This run uses the IHP SG13G2 PDK with a modified .lib file. The gates' delay, capacitance and power values were changed, so the results differ from those of the original IHP SG13G2. The other PDK files (.lef, .gds, wire RC) are unchanged.

**config.mk**
```make
export PLATFORM = ihp-sg13g2
export DESIGN_NAME = dm_cache_ctrl
export DESIGN_NICKNAME = d
export VERILOG_FILES = /design/src/rtl/dm_cache_ctrl.sv
export SDC_FILE = /design/constraint.sdc
export NUM_CORES = 1
export LEC_CHECK = 0
export BUFFER_PORTS_ARGS = -buffer_cell sg13g2_buf_2
export CAP_MARGIN = 20
export CORE_AREA = 18 18 142 145
export CTS_BUF_LIST = sg13g2_buf_8
export CTS_CLUSTER_DIAMETER = 80
export DETAILED_ROUTE_END_ITERATION = 12
export DIE_AREA = 0 0 160 163
export GPL_TIMING_DRIVEN = 1
export LIB_FILES = /design/modified/sg13g2_stdcell_typ_1p20V_25C.lib
export MAX_ROUTING_LAYER = Metal4
export PLACE_DENSITY = 0.69
export REMOVE_ABC_BUFFERS = 1
export SLEW_MARGIN = 20
export SYNTH_ARGS = -nofsm -noshare
export SYNTH_HDL_FRONTEND = slang
export SYNTH_SLANG_ARGS = --single-unit
```
**constraint.sdc**
```tcl
create_clock -name clk -period 2.8 [get_ports clk]
set_input_delay 0.56 -clock clk [delete_from_list [all_inputs] [get_ports clk]]
set_output_delay 0.56 -clock clk [all_outputs]
set_load 0.02 [all_outputs]
```
**src/rtl/dm_cache_ctrl.sv**
```systemverilog
// Direct-mapped cache controller: tag/data lookup, read-miss fill from memory,
// write-through with no write allocate. Arrays are external and write on negedge.
module dm_cache_ctrl #(
   parameter  int ADDR_W = 16,
   parameter  int IDX_W  = 4,
   parameter  int DATA_W = 16,
   localparam int TAG_W  = ADDR_W - IDX_W
) (
   input  logic              clk,
   input  logic              clr,
   input  logic              cpuReq,
   input  logic              cpuWe,
   input  logic [ADDR_W-1:0] cpuAddr,
   input  logic [DATA_W-1:0] cpuWData,
   output logic [DATA_W-1:0] cpuRData,
   output logic              cpuDone,
   output logic [IDX_W-1:0]  arrAddr,
   input  logic [TAG_W:0]    tagRd,
   output logic [TAG_W:0]    tagWr,
   output logic              tagWe,
   input  logic [DATA_W-1:0] dataRd,
   output logic [DATA_W-1:0] dataWr,
   output logic              dataWe,
   output logic              memReq,
   output logic              memWe,
   output logic [ADDR_W-1:0] memAddr,
   output logic [DATA_W-1:0] memWData,
   input  logic              memAck,
   input  logic [DATA_W-1:0] memRData
);

   typedef enum logic [2:0] {
      S_IDLE,
      S_LOOKUP,
      S_MEMRD,
      S_FILL,
      S_MEMWR
   } state_t;

   state_t              state_q, state_d;
   logic [ADDR_W-1:0]   addr_q, addr_d;
   logic                we_q, we_d;
   logic [DATA_W-1:0]   wdata_q, wdata_d;
   logic [DATA_W-1:0]   fill_q, fill_d;
   logic [DATA_W-1:0]   rdata_q, rdata_d;
   logic                done_q, done_d;
   logic [TAG_W-1:0]    tag;
   logic                hit;

   assign tag      = addr_q[ADDR_W-1:IDX_W];
   assign hit      = tagRd[TAG_W] && (tagRd[TAG_W-1:0] == tag);
   assign arrAddr  = addr_q[IDX_W-1:0];
   assign tagWr    = {1'b1, tag};
   assign memAddr  = addr_q;
   assign memWData = wdata_q;
   assign cpuRData = rdata_q;
   assign cpuDone  = done_q;

   // Enables decode from the state register only, so they hold across the negedge write.
   always_comb begin
      state_d = state_q;
      addr_d  = addr_q;
      we_d    = we_q;
      wdata_d = wdata_q;
      fill_d  = fill_q;
      rdata_d = rdata_q;
      done_d  = 1'b0;
      tagWe   = 1'b0;
      dataWe  = 1'b0;
      dataWr  = wdata_q;
      memReq  = 1'b0;
      memWe   = 1'b0;
      case (state_q)
         S_IDLE: begin
            if (cpuReq) begin
               addr_d  = cpuAddr;
               we_d    = cpuWe;
               wdata_d = cpuWData;
               state_d = S_LOOKUP;
            end
         end
         S_LOOKUP: begin
            if (we_q) begin
               dataWe  = hit;
               state_d = S_MEMWR;
            end else if (hit) begin
               rdata_d = dataRd;
               done_d  = 1'b1;
               state_d = S_IDLE;
            end else begin
               state_d = S_MEMRD;
            end
         end
         S_MEMRD: begin
            memReq = 1'b1;
            if (memAck) begin
               fill_d  = memRData;
               state_d = S_FILL;
            end
         end
         S_FILL: begin
            tagWe   = 1'b1;
            dataWe  = 1'b1;
            dataWr  = fill_q;
            rdata_d = fill_q;
            done_d  = 1'b1;
            state_d = S_IDLE;
         end
         S_MEMWR: begin
            memReq = 1'b1;
            memWe  = 1'b1;
            if (memAck) begin
               done_d  = 1'b1;
               state_d = S_IDLE;
            end
         end
         default: state_d = S_IDLE;
      endcase
   end

   always_ff @(posedge clk or negedge clr) begin
      if (!clr) begin
         state_q <= S_IDLE;
         addr_q  <= '0;
         we_q    <= 1'b0;
         wdata_q <= '0;
         fill_q  <= '0;
         rdata_q <= '0;
         done_q  <= 1'b0;
      end else begin
         state_q <= state_d;
         addr_q  <= addr_d;
         we_q    <= we_d;
         wdata_q <= wdata_d;
         fill_q  <= fill_d;
         rdata_q <= rdata_d;
         done_q  <= done_d;
      end
   end

endmodule

```
**ihp-sg13g2_excerpts/config.mk**
```make
# Some lines of ihp-sg13g2/config.mk
# The design's config.mk overrides what is set with ?=.
export DONT_USE_CELLS += \
sg13g2_lgcp_1 \
sg13g2_sighold \
sg13g2_slgcp_1 \
sg13g2_dfrbp_2
export CORE_MARGIN ?= 17.5
export PLACE_DENSITY ?= 0.65
export MIN_ROUTING_LAYER    ?= Metal2
export MAX_ROUTING_LAYER    ?= Metal5
```
**ihp-sg13g2_excerpts/tech.lef**
```lef
# Some lines of ihp-sg13g2/lef/sg13g2_tech.lef
LAYER Metal1
  TYPE ROUTING ;
  DIRECTION HORIZONTAL ;
  PITCH 0.42 ;
  WIDTH 0.16 ;
END Metal1
LAYER Metal2
  TYPE ROUTING ;
  DIRECTION VERTICAL ;
  PITCH 0.48 ;
  WIDTH 0.20 ;
END Metal2
LAYER Metal3
  TYPE ROUTING ;
  DIRECTION HORIZONTAL ;
  PITCH 0.42 ;
  WIDTH 0.20 ;
END Metal3
LAYER Metal4
  TYPE ROUTING ;
  DIRECTION VERTICAL ;
  PITCH 0.48 ;
  WIDTH 0.20 ;
END Metal4
LAYER Metal5
  TYPE ROUTING ;
  DIRECTION HORIZONTAL ;
  PITCH 0.42 ;
  WIDTH 0.20 ;
END Metal5
# Some lines of ihp-sg13g2/lef/sg13g2_stdcell.lef
SITE CoreSite
  CLASS CORE ;
  SIZE 0.48 BY 3.78 ;
END CoreSite
```
**ihp-sg13g2_excerpts/setRC.tcl**
```tcl
# Some lines of ihp-sg13g2/setRC.tcl
# kohm/um and pF/um, for estimates until the routed wires are extracted.
set_layer_rc -layer Metal2 -resistance 2.53519E-03 -capacitance 1.69121E-04
set_layer_rc -layer Metal3 -resistance 1.54329E-03 -capacitance 1.82832E-04
set_layer_rc -layer Metal4 -resistance 6.31424E-04 -capacitance 1.66454E-04
set_layer_rc -layer Metal5 -resistance 6.84051E-04 -capacitance 8.57431E-05
set_wire_rc -signal -resistance 2.07259E-03 -capacitance 1.73072E-04
set_wire_rc -clock -resistance 2.48603E-03 -capacitance 1.44812E-04
```
**ihp-sg13g2_excerpts/modified/cells.lib**
```liberty
/* modified .lib (not the original values) */
/* An excerpt, not the whole library; the values are the modified ones that the flow read. Cells:
   for some kinds of gate, the type with the most total area after synthesis (run 1). It also covers
   part of the worst setup path after synthesis (run 1). Some of that path's arcs have their delay
   table, with only the index points near the path's slews and loads. Of an arc's conditions, only
   those that set its delay on the path are kept. Further tables are examples, with their first few
   index points only. Everything else is left out. */
/* /design/modified/sg13g2_stdcell_typ_1p20V_25C.lib (modified) */
library (sg13g2_stdcell_typ_1p20V_25C) {
  delay_model : table_lookup;
  capacitive_load_unit (1,pf);
  leakage_power_unit : "1pW";
  time_unit : "1ns";
  voltage_unit : "1V";
  nom_voltage : 1.2;
  power_lut_template (POWER_7x7ds1) {
    variable_1 : input_transition_time;
    variable_2 : total_output_net_capacitance;
  }
  lu_table_template (TIMING_DELAY_7x7ds1) {
    variable_1 : input_net_transition;
    variable_2 : total_output_net_capacitance;
  }
  power_lut_template (passive_POWER_7x1ds1) {
    variable_1 : input_transition_time;
  }
  cell (sg13g2_a21oi_1) {
    area : 9.072;
    cell_leakage_power : 120.201;
    pin (Y) {
      direction : "output";
      function : "!((A1*A2)+B1)";
      timing () {
        related_pin : "A2";
        timing_sense : negative_unate;
        timing_type : combinational;
        cell_rise (TIMING_DELAY_7x7ds1) {
          index_1 ("0.0186, 0.0966, 0.174");
          index_2 ("0.001, 0.0234");
          values ( \
            "0.0703302, 0.238657", \
            "0.106399, 0.281135", \
            "0.128174, 0.316769" \
          );
        }
      }
    }
    pin (A1) {
      direction : "input";
      capacitance : 0.00301392;
    }
    pin (A2) {
      direction : "input";
      capacitance : 0.00304949;
    }
    pin (B1) {
      direction : "input";
      capacitance : 0.00287829;
    }
  }
  cell (sg13g2_buf_1) {
    area : 7.2576;
    cell_leakage_power : 80.5314;
    pin (X) {
      direction : "output";
      function : "A";
      timing () {
        related_pin : "A";
        timing_sense : positive_unate;
        timing_type : combinational;
        cell_rise (TIMING_DELAY_7x7ds1) {
          index_1 ("0.0186, 0.0966, 0.174");
          index_2 ("0.001, 0.0234, 0.039");
          values ( \
            "0.0631201, 0.14645, 0.201792", \
            "0.105377, 0.18952, 0.244951", \
            "0.131811, 0.216889, 0.272216" \
          );
        }
      }
      internal_power () {
        related_pin : "A";
        rise_power (POWER_7x7ds1) {
          index_1 ("0.0186, 0.0966, 0.174");
          index_2 ("0.001, 0.0234, 0.039");
          values ( \
            "0.00691445, 0.00741055, 0.00739781", \
            "0.00658609, 0.00699272, 0.00708565", \
            "0.00663206, 0.00693036, 0.00694079" \
          );
        }
      }
    }
    pin (A) {
      direction : "input";
      capacitance : 0.00230866;
    }
  }
  cell (sg13g2_dfrbpq_1) {
    area : 48.9888;
    cell_leakage_power : 653.46;
    pin (Q) {
      direction : "output";
      function : "IQ";
      timing () {
        related_pin : "CLK";
        timing_sense : non_unate;
        timing_type : rising_edge;
        cell_rise (TIMING_DELAY_7x7ds1) {
          index_1 ("0.0186, 0.0966, 0.174");
          index_2 ("0.001, 0.0234");
          values ( \
            "0.181322, 0.257005", \
            "0.224904, 0.301254", \
            "0.25468, 0.33089" \
          );
        }
      }
    }
    pin (CLK) {
      direction : "input";
      capacitance : 0.00310204;
      internal_power () {
        rise_power (passive_POWER_7x1ds1) {
          index_1 ("0.0186, 0.0966, 0.174");
          values ( \
            "0.0104945, 0.0101275, 0.0101526" \
          );
        }
      }
    }
    pin (D) {
      direction : "input";
      capacitance : 0.00158997;
    }
    pin (RESET_B) {
      direction : "input";
      capacitance : 0.00569706;
    }
    ff (IQ,IQN) {
      clear : "RESET_B'";
      clocked_on : "CLK";
      next_state : "D";
    }
  }
  cell (sg13g2_inv_1) {
    area : 5.4432;
    cell_leakage_power : 47.2524;
    pin (Y) {
      direction : "output";
      function : "!(A)";
      timing () {
        related_pin : "A";
        timing_sense : negative_unate;
        timing_type : combinational;
        cell_rise (TIMING_DELAY_7x7ds1) {
          index_1 ("0.0186, 0.0966");
          index_2 ("0.001, 0.0234, 0.039");
          values ( \
            "0.0242663, 0.100178, 0.151202", \
            "0.0470034, 0.150307, 0.203364" \
          );
        }
      }
    }
    pin (A) {
      direction : "input";
      capacitance : 0.00401443;
    }
  }
  cell (sg13g2_mux2_1) {
    area : 18.144;
    cell_leakage_power : 312.851;
    pin (X) {
      direction : "output";
      function : "(!S*A0)+(S*A1)";
      timing () {
        related_pin : "A0";
        timing_sense : positive_unate;
        timing_type : combinational;
        cell_rise (TIMING_DELAY_7x7ds1) {
          index_1 ("0.0186, 0.0966, 0.174");
          index_2 ("0.001, 0.0234, 0.039");
          values ( \
            "0.055989, 0.106037, 0.137495", \
            "0.081157, 0.13144, 0.162967", \
            "0.0982836, 0.1492, 0.180828" \
          );
        }
      }
      internal_power () {
        related_pin : "S";
        rise_power (POWER_7x7ds1) {
          index_1 ("0.0186, 0.0966, 0.174");
          index_2 ("0.001, 0.0234, 0.039");
          values ( \
            "0.00689835, 0.0071876, 0.0072085", \
            "0.00682893, 0.00710351, 0.0071479", \
            "0.00680521, 0.00702599, 0.00707281" \
          );
        }
      }
    }
    pin (A0) {
      direction : "input";
      capacitance : 0.00400399;
    }
    pin (A1) {
      direction : "input";
      capacitance : 0.00415384;
    }
    pin (S) {
      direction : "input";
      capacitance : 0.00727245;
    }
  }
  cell (sg13g2_nand2b_1) {
    area : 9.072;
    cell_leakage_power : 83.6017;
    pin (Y) {
      direction : "output";
      function : "!(!A_N*B)";
    }
    pin (A_N) {
      direction : "input";
      capacitance : 0.00217491;
    }
    pin (B) {
      direction : "input";
      capacitance : 0.00293461;
    }
  }
  cell (sg13g2_nand3_1) {
    area : 9.072;
    pin (Y) {
      direction : "output";
      function : "!(A*B*C)";
      timing () {
        related_pin : "C";
        timing_sense : negative_unate;
        timing_type : combinational;
        cell_fall (TIMING_DELAY_7x7ds1) {
          index_1 ("0.0186, 0.0966, 0.174, 0.3294");
          index_2 ("0.001, 0.0234, 0.039");
          values ( \
            "0.0440063, 0.148235, 0.219791", \
            "0.0638275, 0.172298, 0.244237", \
            "0.0769145, 0.192641, 0.265528", \
            "0.0949017, 0.22748, 0.304567" \
          );
        }
      }
    }
    pin (A) {
      direction : "input";
      capacitance : 0.00279338;
    }
    pin (B) {
      direction : "input";
      capacitance : 0.00291921;
    }
    pin (C) {
      direction : "input";
      capacitance : 0.00288979;
    }
  }
  cell (sg13g2_nor4_2) {
    area : 21.7728;
    cell_leakage_power : 155.637;
    pin (Y) {
      direction : "output";
      function : "!(A+B+C+D)";
      timing () {
        related_pin : "A";
        timing_sense : negative_unate;
        timing_type : combinational;
        cell_rise (TIMING_DELAY_7x7ds1) {
          index_1 ("0.0186, 0.0966");
          index_2 ("0.001, 0.0468");
          values ( \
            "0.104532, 0.362947", \
            "0.12846, 0.387393" \
          );
        }
      }
    }
    pin (A) {
      direction : "input";
      capacitance : 0.00731378;
    }
    pin (B) {
      direction : "input";
      capacitance : 0.00726079;
    }
    pin (C) {
      direction : "input";
      capacitance : 0.00720352;
    }
    pin (D) {
      direction : "input";
      capacitance : 0.00702814;
    }
  }
  cell (sg13g2_o21ai_1) {
    area : 9.072;
    cell_leakage_power : 140.57;
    pin (Y) {
      direction : "output";
      function : "!((A1+A2)*B1)";
      timing () {
        related_pin : "A1";
        timing_sense : negative_unate;
        timing_type : combinational;
        cell_rise (TIMING_DELAY_7x7ds1) {
          index_1 ("0.0186, 0.0966, 0.174");
          index_2 ("0.001, 0.0234");
          values ( \
            "0.0641678, 0.214682", \
            "0.0915344, 0.245791", \
            "0.109329, 0.272414" \
          );
        }
      }
    }
    pin (A1) {
      direction : "input";
      capacitance : 0.00451788;
    }
    pin (A2) {
      direction : "input";
      capacitance : 0.0044764;
    }
    pin (B1) {
      direction : "input";
      capacitance : 0.0043009;
    }
  }
  cell (sg13g2_or3_1) {
    area : 12.7008;
    cell_leakage_power : 156.061;
    pin (X) {
      direction : "output";
      function : "(A+B+C)";
      timing () {
        related_pin : "A";
        timing_sense : positive_unate;
        timing_type : combinational;
        cell_rise (TIMING_DELAY_7x7ds1) {
          index_1 ("0.0186, 0.0966, 0.174");
          index_2 ("0.001, 0.0234");
          values ( \
            "0.0464806, 0.0951818", \
            "0.0759182, 0.124903", \
            "0.0959321, 0.145704" \
          );
        }
      }
    }
    pin (A) {
      direction : "input";
      capacitance : 0.00391729;
    }
    pin (B) {
      direction : "input";
      capacitance : 0.00381672;
    }
    pin (C) {
      direction : "input";
      capacitance : 0.00362865;
    }
  }
  cell (sg13g2_tiehi) {
    area : 7.2576;
    cell_leakage_power : 64.4534;
    pin (L_HI) {
      direction : "output";
      function : "1";
    }
  }
  cell (sg13g2_xnor2_1) {
    area : 14.5152;
    cell_leakage_power : 159.709;
    pin (Y) {
      direction : "output";
      function : "!(A^B)";
      timing () {
        related_pin : "A";
        timing_sense : positive_unate;
        timing_type : combinational;
        when : "B";
        cell_rise (TIMING_DELAY_7x7ds1) {
          index_1 ("0.0186, 0.0966, 0.174");
          index_2 ("0.001, 0.0234, 0.039");
          values ( \
            "0.0517766, 0.100041, 0.130755", \
            "0.0737761, 0.12274, 0.153605", \
            "0.0888245, 0.138577, 0.169561" \
          );
        }
      }
    }
    pin (A) {
      direction : "input";
      capacitance : 0.00652128;
    }
    pin (B) {
      direction : "input";
      capacitance : 0.00590244;
    }
  }
}
```
(results with the modified .lib)
## Cells and area after synthesis (run 1), for the excerpt's cell types

Instances and area:

| library cell | count | total area (um^2) |
|---|---|---|
| dfrbpq_1 | 69 | 3380.2 |
| mux2_1 | 91 | 1651.1 |
| buf_1 | 18 | 130.6 |
| nand2b_1 | 11 | 99.8 |
| xnor2_1 | 6 | 87.1 |
| a21oi_1 | 5 | 45.4 |
| nor4_2 | 2 | 43.5 |
| nand3_1 | 4 | 36.3 |
| or3_1 | 1 | 12.7 |
| inv_1 | 2 | 10.9 |
| o21ai_1 | 1 | 9.1 |
| tiehi | 1 | 7.3 |
| types not in the excerpt (13) | 38 | 506.2 |
| total | 249 | 6020.2 |

## Slew, load and delay along the worst setup path after synthesis (run 1)

OpenSTA, ideal clock, no wires.

- Path type: input to output
- Input arrival: 0.5600 ns

Arcs:

| library cell | pins | edges | slew at the input (ns) | load (pF) | cell delay (ns) | output arrival (ns) |
|---|---|---|---|---|---|---|
| xnor2_1 | A->Y | rise->rise | 0.0000 | 0.0030 | 0.0508 | 0.6108 |
| nand3_1 | C->Y | rise->fall | 0.0562 | 0.0074 | 0.0839 | 0.6948 |
| nor4_2 | A->Y | fall->rise | 0.0690 | 0.0149 | 0.1983 | 0.8931 |
| nand3_1 | C->Y | rise->fall | 0.1776 | 0.0030 | 0.0877 | 0.9808 |
| a21oi_1 | A2->Y | fall->rise | 0.0505 | 0.0200 | 0.2301 | 1.2109 |

- Arrival time: 1.2109 ns
- Required time: 2.2400 ns
- Path slack: 1.0291 ns

(results with the modified .lib)
==> impl_metrics.py, run 1 <==
metrics = {
    "timing": {
        "max_freq_ghz": 0.4621,
        "finalSetupViolations": 0,
        "worst_pin_slew_ns": 0.4512,
        "slew_violations": 0,
        "finClkSkew_ns": 0.01046,
        "finalHoldViolCount": 0,
        "period_share_pct": 77.29,
        "slew_headroom_pct": 82.00,
        "final.setup.tns_ns": 0,
        "drv_fanout": 1,
        "post-route-min-period_ns": 2.164,
        "rsz0062_at_grt": "false",
    },
    "drt": {
        "wl_metal3_um": 6556,
        "wl_per_cell_um": 30.62,
        "wl_metal2_um": 6913,
        "drt_pre_antenna_iters": 4,
        "drt-total-wl_um": 13530,
        "via_count": 2411,
        "viasPerCell": 5.455,
        "drt_iter0_markers": 119,
        "detail-route-antenna-nets": 0,
        "drcViolationCount": 0,
        "metal4_length_um": 62,
    },
    "final_layout": {
        "nets": 515,
        "fin_cells": 442,
        "fillers": 874,
        "drive_gt1_share_pct": 43.89,
        "utilization_pct": 51.16,
        "area.growth.synth_to_final_pct": 30.77,
        "antenna_cells": 0,
        "postLayoutCellArea_mm2": 0.007873,
    },
    "critical_path": {
        "critPathMaxFanout": 8,
        "reg2reg_depth": 7,
        "slowest_delay_ns": 0.37,
        "crit_type": "flop to output pin",
        "critPathRequiredTime_ns": 2.24,
        "cpMaxStageDelayCell": "buf_1",
        "cp-end-kind": "output pin",
        "arrival_ns": 1.60,
        "path_cells": "nor2b_1 -> nand2_1 -> buf_1 -> mux2_1 -> buf_2",
        "cp-start-kind": "flop",
    },
    "power_and_ir_drop": {
        "power.ir.vdd_worst_mv": 4.727,
        "p_leak_nw": 573.3,
        "power_density_mw_per_mm2": 603.8,
        "p_total_mw": 4.754,
    },
    "synth": {
        "synthDistinctLibCells": 25,
        "seq_area_frac_synth_pct": 56.15,
        "synth.ff_latch_count": 69,
        "ys_warn_count": 1,
        "synth_cells": 249,
        "mappedNetlistArea_mm2": 0.006020,
        "syn_area_per_cell_um2": 24.18,
    },
    "floorplanning": {
        "start_util_pct": 39.12,
        "rows": 33,
        "die_x_um": 160,
        "fp.dieH_um": 163,
        "coreArea_mm2": 0.01539,
        "taps": 0,
        "design.portCount": 168,
        "die_area_mm2": 0.02608,
    },
    "clock_tree": {
        "insertion_delay_ns": 0.30,
        "clockBufferDepth": 2,
        "cts_hold_buf": 0,
        "clk_pin_slew_worst_paths_ns": 0.04,
        "tritoncts": "built",
        "cts-resized-gates": 0,
        "cts_setup_buffers": 0,
        "cts_buffers": 17,
        "root_buffer": "buf_8",
        "ctsHtreeMaxLevel": 4,
        "cts.sinks": 69,
    },
    "grt": {
        "grt_pass1_wl_um": 20160,
        "grt_use_total_pct": 9.940,
        "grt_util_metal2_pct": 16.80,
        "grt-busiest-layer": "Metal2",
        "grt_pass1_vias": 2779,
        "grt-ovfl-total": 0,
        "metal3_usage_pct": 12.24,
        "antenna_found_initial": 0,
        "grt_use_metal4_pct": 0,
        "grt_max_degree": 17,
    },
    "placed_design": {
        "detailed_place_hpwl_um": 10980,
        "place_inst": 414,
        "gp_congestion": 0.7471,
        "io_buffers": 166,
        "post_dp_cell_area_mm2": 0.007412,
    },
    "min_path": {
        "hp-class": "flop to flop",
        "hold_depth": 1,
    },
    "status": {
        "violations": "fanout limit",
        "status": "finished, violations left",
    },
    "flow_run": {
        "cap_violations": 0,
    },
}
## per-stage QoR
step / setup WS, ns / hold slack, ns
after global routing: 0.5103 / 0.3445
after global placement: 0.8163 / 0.3159
after floorplan: 0.6740 / 0.3254
after CTS: 0.5851 / 0.3315
after detailed placement: 0.8125 / 0.3186
final: 0.6358 / 0.3264
## kinds of logic (layout without fill, tap and decap cells)
| logic type | Yosys count | count (layout) | share of synthesized area [%] |
|---|---|---|---|
| buffers and inverters | 33 | 226 | 5.726 |
| AO/OA/AOI/OAI | 8 | 8 | 1.356 |
| AND/OR/NAND/NOR | 33 | 33 | 5.304 |
| flip-flops | 69 | 69 | 56.15 |
| XOR/XNOR | 8 | 8 | 1.929 |
| other | 1 | 1 | 0.1206 |
| multiplexers | 97 | 97 | 29.42 |
## power breakdown
group          total [mW]  switching, mW  internal [mW]
clock network       0.859          0.308          0.550
registers            2.18          0.273           1.91
logic                1.71          0.863          0.850
total                4.75           1.44           3.31
## critical path, delay by kind of cell, from the launching register on
family	cells	cell delay [ns]
buffers and inverters	2	0.49
flip-flops	1	0.28
multiplexers	1	0.15
AND/OR/NAND/NOR	2	0.39
## synthesized netlist by cell type (all sizes together)
cell type | number | area, µm²
nand3 | 4 | 36.29
nor2b | 3 | 27.22
nand4 | 2 | 21.77
xnor2 | 6 | 87.09
a21o | 1 | 12.70
a21oi | 6 | 59.88
o21ai | 1 | 9.072
nor2 | 3 | 21.77
tiehi | 1 | 7.258
inv | 3 | 18.14
nand2b | 11 | 99.79
buf | 30 | 326.6
or3 | 1 | 12.70
xor2 | 2 | 29.03
mux2 | 97 | 1771
nor3 | 3 | 27.22
nand2 | 4 | 29.03
nor4 | 2 | 43.55
dfrbpq | 69 | 3380
## per-layer routing
metal / up-vias / part of all wire [%]
Metal1: 1288 / -
Metal2: 1115 / 51
Metal3: 8 / 48
Metal4: 0 / 0.46
Metal5: - / 0
## worst paths after layout
path                                               start                        to  slack [ns]
worst min register to register  cpuRData[14]$_DFFE_PN0P_  cpuRData[14]$_DFFE_PN0P_        0.33
worst max register to register    state_q[0]$_DFFE_PN0P_   cpuRData[1]$_DFFE_PN0P_        1.07
min in group asynchronous                            clr    memAddr[3]$_DFFE_PN0P_        0.54
max in group asynchronous                            clr  cpuRData[10]$_DFFE_PN0P_        1.48
worst min-delay path            cpuRData[14]$_DFFE_PN0P_  cpuRData[14]$_DFFE_PN0P_        0.33
worst max-delay path              state_q[0]$_DFFE_PN0P_                dataWr[13]        0.64
## layout make-up
cell class | count | area (µm²) | area share [%]
Timing Repair Buffer | 195 | 1718 | 21.83
Sequential cell | 69 | 3380 | 42.94
Clock buffer | 17 | 401.0 | 5.093
Tie cell | 1 | 7.258 | 0.09219
Inverter | 3 | 18.14 | 0.2305
Clock inverter | 11 | 59.88 | 0.7605
Multi-Input combinational cell | 146 | 2288 | 29.06
## layout by cell type, fill, tap and decap left out, types with 3 or more instances in the layout
master	n
a21oi_1	5
buf_1	28
buf_2	167
buf_8	17
dfrbpq_1	69
inv_1	13
mux2_1	91
mux2_2	6
nand2_1	4
nand2b_1	11
nand3_1	4
nor2_1	3
nor2b_1	3
nor3_1	3
xnor2_1	6
## flip-flops by register name, indices dropped and copies added, names as in the netlist
register	cells
cpuRData	16
fill_q	16
memAddr	16
memWData	16
state_q	3
cpuDone	1
we_q	1
(Power assumes the default switching activity.)
==> inputs of run 2 (changes only) <==
--- a/config.mk
+++ b/config.mk
@@ -15,7 +15,7 @@
 export GPL_TIMING_DRIVEN = 1
 export LIB_FILES = /design/modified/sg13g2_stdcell_typ_1p20V_25C.lib
 export MAX_ROUTING_LAYER = Metal4
-export PLACE_DENSITY = 0.69
+export PLACE_DENSITY = 0.71
 export REMOVE_ABC_BUFFERS = 1
 export SLEW_MARGIN = 20
 export SYNTH_ARGS = -nofsm -noshare
==> constraint.sdc (replaced) <==
create_clock -name clk -period 1.9 [get_ports clk]
set_input_delay 0.38 -clock clk [delete_from_list [all_inputs] [get_ports clk]]
set_output_delay 0.38 -clock clk [all_outputs]
set_load 0.02 [all_outputs]
(results with the modified .lib)
==> impl_metrics.py, run 2 (same netlist as run 1, synthesis figures left out) <==
metrics = {
    "placed_design": {
        "place_inst": 420,
        "dp_slack_ns": 0.2786,
        "gp_congestion": 0.7559,
        "io_buffers": 166,
        "detailed_place_hpwl_um": 11170,
        "post_dp_cell_area_mm2": 0.007477,
    },
    "power_and_ir_drop": {
        "clockPowerShare_pct": 17.8,
        "p_leak_nw": 575.7,
        "power_density_mw_per_mm2": 884.2,
        "p_total_mw": 7.027,
        "p_int_mw": 4.893,
        "swShare_pct": 30.35,
        "power.ir.vdd_worst_mv": 6.933,
        "power.switching_mw": 2.133,
        "power_frac_comb_pct": 36.3,
        "seqPwrFrac_pct": 45.9,
    },
    "drt": {
        "drt-total-wl_um": 13560,
        "via_count": 2417,
        "drt_iter0_markers": 96,
        "viasPerCell": 5.395,
        "drcViolationCount": 0,
        "drt_pre_antenna_iters": 4,
        "wl_per_cell_um": 30.26,
        "detail-route-antenna-nets": 0,
    },
    "clock_tree": {
        "clk_pin_slew_worst_paths_ns": 0.04,
        "cts_setup_buffers": 0,
        "root_buffer": "buf_8",
        "insertion_delay_ns": 0.30,
        "cts.sinks": 69,
        "cts_buffers": 17,
        "tritoncts": "built",
        "cts-resized-gates": 0,
        "cts_hold_buf": 0,
        "ctsHtreeMaxLevel": 4,
        "clockBufferDepth": 2,
    },
    "floorplanning": {
        "design.portCount": 168,
        "die_x_um": 160,
        "taps": 0,
        "die_area_mm2": 0.02608,
        "start_util_pct": 39.12,
        "fp.dieH_um": 163,
        "coreArea_mm2": 0.01539,
        "rows": 33,
    },
    "critical_path": {
        "cp-start-kind": "flop",
        "critPathMaxFanout": 8,
        "cp-end-kind": "output pin",
        "critPathRequiredTime_ns": 1.52,
        "arrival_ns": 1.41,
        "crit_type": "flop to output pin",
    },
    "status": {
        "status": "finished, violations left",
        "violations": "fanout limit",
    },
    "timing": {
        "final.setup.tns_ns": 0,
        "slew_headroom_pct": 82.51,
        "fin_ws_ns": 0.1131,
        "slew_violations": 0,
        "whs_ns": 0.2627,
        "finClkSkew_ns": 0.003387,
        "max_freq_ghz": 0.5596,
        "post-route-min-period_ns": 1.787,
        "period_share_pct": 94.05,
        "rsz0062_at_grt": "false",
        "worst_pin_slew_ns": 0.4385,
        "finalHoldViolCount": 0,
        "finalSetupViolations": 0,
        "drv_fanout": 1,
    },
    "grt": {
        "grt_max_degree": 17,
        "grt_pass1_wl_um": 19960,
        "antenna_found_initial": 0,
        "grt-ovfl-total": 0,
        "grt_pass1_vias": 2737,
        "grt_use_total_pct": 9.914,
    },
    "final_layout": {
        "nets": 521,
        "drive_gt1_share_pct": 45.31,
        "area.growth.synth_to_final_pct": 32.01,
        "postLayoutCellArea_mm2": 0.007947,
        "fillers": 846,
        "final_cell_mix": "buf_2 (172), mux2_1 (91), dfrbpq_1 (69), buf_1 (27), buf_8 (17)",
        "antenna_cells": 0,
        "fin_cells": 448,
        "final_common_cell": "buf_2",
        "utilization_pct": 51.64,
    },
    "flow_run": {
        "cap_violations": 0,
    },
    "min_path": {
        "hp-class": "primary input to flop",
    },
}
## run 2: changes by cell type in the layout (fill, tap and decap cells not counted), sizes merged
cell  before  now
buf      212  218
## run 2: layout make-up
cell class	instances	area (µm²)	area share, %
sequential	69	3380	42.53
multi-input combinational	146	2295	28.88
timing repair buffer	201	1785	22.47
clock buffer	17	401.0	5.046
clock inverter	11	59.88	0.7534
inverter	3	18.14	0.2283
tie	1	7.258	0.09132
## run 2: per-layer routing
layer | wire length, µm | up-vias | GRT usage [%] | share of wire, %
Metal1 | - | 1303 | - | -
Metal5 | 0 | - | - | 0
Metal2 | 6981 | 1096 | 17.12 | 51
Metal3 | 6467 | 18 | 11.93 | 48
Metal4 | 109 | 0 | 0 | 0.80
## run 2: worst paths after layout
check	start	to	slack, ns	cells after the start
min reg2reg	cpuRData[11]$_DFFE_PN0P_	cpuRData[11]$_DFFE_PN0P_	0.33	1
min in group asynchronous	clr	fill_q[9]$_DFFE_PN0P_	0.48	2
max in group asynchronous	clr	fill_q[15]$_DFFE_PN0P_	1.00	3
min	cpuAddr[2]	memAddr[2]$_DFFE_PN0P_	0.26	2
max	state_q[0]$_DFFE_PN0P_	dataWr[3]	0.11	6
max reg2reg	state_q[1]$_DFFE_PN0P_	memWData[3]$_DFFE_PN0P_	0.48	5
## run 2: power by group through the flow
stage / Clock (mW) / Sequential [mW] / Combinational, mW
after global routing: 1.35 / 3.31 / 2.73
after detailed placement: 0 / 3.25 / 2.58
final: 1.25 / 3.23 / 2.55
after CTS: 1.28 / 3.23 / 2.59
after global placement: 0 / 3.23 / 2.55
after floorplan: 0 / 3.56 / 1.10
## run 2: critical path: stages, from the launching register on
cell      delay [ns]
dfrbpq_1        0.29
nor2b_2         0.15
nand2_2         0.09
buf_4           0.17
buf_4           0.17
mux2_1          0.11
buf_2           0.12
==> inputs of run 3 (changes only) <==
--- a/config.mk
+++ b/config.mk
@@ -7,15 +7,15 @@
 export LEC_CHECK = 0
 export BUFFER_PORTS_ARGS = -buffer_cell sg13g2_buf_2
 export CAP_MARGIN = 20
-export CORE_AREA = 18 18 142 145
+export CORE_AREA = 18 18 151 154
 export CTS_BUF_LIST = sg13g2_buf_8
 export CTS_CLUSTER_DIAMETER = 80
 export DETAILED_ROUTE_END_ITERATION = 12
-export DIE_AREA = 0 0 160 163
+export DIE_AREA = 0 0 169 172
 export GPL_TIMING_DRIVEN = 1
 export LIB_FILES = /design/modified/sg13g2_stdcell_typ_1p20V_25C.lib
 export MAX_ROUTING_LAYER = Metal4
-export PLACE_DENSITY = 0.71
+export PLACE_DENSITY = 0.63
 export REMOVE_ABC_BUFFERS = 1
 export SLEW_MARGIN = 20
 export SYNTH_ARGS = -nofsm -noshare
(results with the modified .lib)
==> impl_metrics.py, run 3 (same netlist as run 1, synthesis figures left out) <==
metrics = {
    "placed_design": {
        "gp_congestion": 0.7558,
        "detailed_place_hpwl_um": 11290,
        "io_buffers": 166,
        "post_dp_cell_area_mm2": 0.007481,
    },
    "status": {
        "violations": "fanout limit",
        "status": "finished, violations left",
    },
    "min_path": {
        "worstHoldStart": "cpuWData[10]",
        "hp-class": "primary input to flop",
        "min_to": "memWData[10]$_DFFE_PN0P_",
        "hold_depth": 2,
    },
    "grt": {
        "grt_max_degree": 17,
        "grt_pass1_vias": 2782,
        "grt_use_total_pct": 8.856,
        "grt_pass1_wl_um": 19830,
        "grt-ovfl-total": 0,
        "antenna_found_initial": 0,
    },
    "timing": {
        "drv_fanout": 1,
        "max_freq_ghz": 0.5569,
        "worst_pin_slew_ns": 0.4291,
        "period_share_pct": 94.50,
        "slew_violations": 0,
        "rsz0062_at_grt": "false",
        "finClkSkew_ns": 0.004024,
        "finalSetupViolations": 0,
        "final.setup.tns_ns": 0,
        "finalHoldViolCount": 0,
        "slew_headroom_pct": 82.89,
        "post-route-min-period_ns": 1.796,
    },
    "floorplanning": {
        "start_util_pct": 34.35,
        "fp.dieH_um": 172,
        "taps": 0,
        "rows": 35,
        "die_x_um": 169,
        "die_area_mm2": 0.02907,
        "coreArea_mm2": 0.01753,
        "design.portCount": 168,
    },
    "critical_path": {
        "r2r_slack_ns": 0.40,
        "r2r-end": "cpuRData[11]$_DFFE_PN0P_",
        "arrival_ns": 1.42,
        "crit_type": "flop to output pin",
        "critPathMaxFanout": 8,
        "slowest_delay_ns": 0.29,
        "cpMaxStageDelayCell": "dfrbpq_1",
        "reg2reg_depth": 6,
        "cp-start-kind": "flop",
        "path_cells": "nor2b_1 -> nand2_2 -> buf_8 -> buf_8 -> mux2_1 -> buf_2",
        "critPathRequiredTime_ns": 1.52,
        "reg2reg_from": "memAddr[7]$_DFFE_PN0P_",
        "crit_path_frequent_cell": "buf_8",
        "cp-end-kind": "output pin",
    },
    "power_and_ir_drop": {
        "p_leak_nw": 720.1,
        "clockPowerShare_pct": 17.8,
        "p_total_mw": 7.033,
        "power_frac_comb_pct": 36.4,
        "power.ir.vdd_worst_mv": 7.101,
        "power_density_mw_per_mm2": 885.2,
        "seqPwrFrac_pct": 45.8,
        "p_int_mw": 4.911,
        "swShare_pct": 30.16,
        "power.switching_mw": 2.121,
    },
    "clock_tree": {
        "clk_pin_slew_worst_paths_ns": 0.04,
        "insertion_delay_ns": 0.30,
        "clockBufferDepth": 2,
        "cts_buffers": 17,
        "root_buffer": "buf_8",
        "cts_setup_buffers": 0,
        "cts.sinks": 69,
        "cts_hold_buf": 0,
        "tritoncts": "built",
        "ctsHtreeMaxLevel": 4,
    },
    "drt": {
        "drcViolationCount": 0,
        "wl_per_cell_um": 30.71,
        "viasPerCell": 5.414,
        "drt_iter0_markers": 52,
        "drt-total-wl_um": 13640,
        "via_count": 2404,
        "drt_pre_antenna_iters": 4,
        "detail-route-antenna-nets": 0,
    },
    "final_layout": {
        "drive_gt1_share_pct": 45.27,
        "postLayoutCellArea_mm2": 0.007945,
        "nets": 517,
        "area.growth.synth_to_final_pct": 31.98,
        "final_cell_mix": "buf_2 (170), mux2_1 (91), dfrbpq_1 (69), buf_1 (24), buf_8 (20)",
        "fillers": 1035,
        "final_common_cell": "buf_2",
        "antenna_cells": 0,
    },
    "flow_run": {
        "cap_violations": 0,
    },
}
run 3: stage by stage:
stage | instances | util [%] | hold slack, ns | setup WS [ns]
finish | 444 | 45.33 | 0.2617 | 0.1044
global placement | 416 | 42.68 | 0.3176 | 0.2093
CTS | 444 | 45.33 | 0.2432 | 0.07662
global route | 444 | 45.33 | 0.2362 | 0.002254
detailed placement | 416 | 42.68 | 0.3160 | 0.1835
floorplan | 219 | - | 0.3254 | -0.2260
run 3: cell type report:
| cell class | instances | area [µm²] | area share [%] |
|---|---|---|---|
| Clock buffer | 17 | 401.0 | 5.047 |
| Clock inverter | 11 | 59.88 | 0.7536 |
| Inverter | 3 | 18.14 | 0.2284 |
| Multi-Input combinational cell | 146 | 2292 | 28.84 |
| Sequential cell | 69 | 3380 | 42.54 |
| Tie cell | 1 | 7.258 | 0.09135 |
| Timing Repair Buffer | 197 | 1787 | 22.49 |
run 3: repair_timing:
action                                  in CTS  in global routing
endpoints found under the setup margin       5                  0
hold endpoints to repair                     0                  0
gates resized for setup                      1                  0
run 3: routing by layer:
layer   wire length, µm  vias up  global-route usage (%)
Metal1                -     1292                       -
Metal2             6826     1108                   14.25
Metal3             6798        4                   11.44
Metal4               12        0                       0
Metal5                0        -                       -
run 3: worst max-delay path by stage:
stage | start | to | slack (ns) | cells past startpoint
after floorplan | state_q[0]$_DFFE_PN0P_ | cpuRData[0]$_DFFE_PN0P_ | -0.23 | 5
after global placement | tagRd[3] | cpuRData[13]$_DFFE_PN0P_ | 0.21 | 7
after detailed placement | tagRd[3] | cpuRData[7]$_DFFE_PN0P_ | 0.18 | 7
after CTS | state_q[0]$_DFFE_PN0P_ | dataWr[7] | 0.08 | 6
after global routing | state_q[0]$_DFFE_PN0P_ | dataWr[5] | 0.002 | 6
final | state_q[0]$_DFFE_PN0P_ | dataWr[7] | 0.10 | 6
run 3: worst max-delay path: cells and delay by family (launching register included):
family,cells,cell delay [ns]
muxes,1,0.10
DFF,1,0.29
and+or+nand+nor,2,0.31
buffers and inverters,3,0.43
run 3: power by group through the flow:
stage	Clock (mW)	Combinational [mW]	Sequential [mW]
floorplan	0	1.10	3.56
global placement	0	2.58	3.24
finish	1.25	2.56	3.22
detailed placement	0	2.60	3.25
global route	1.34	2.73	3.32
CTS	1.28	2.61	3.24
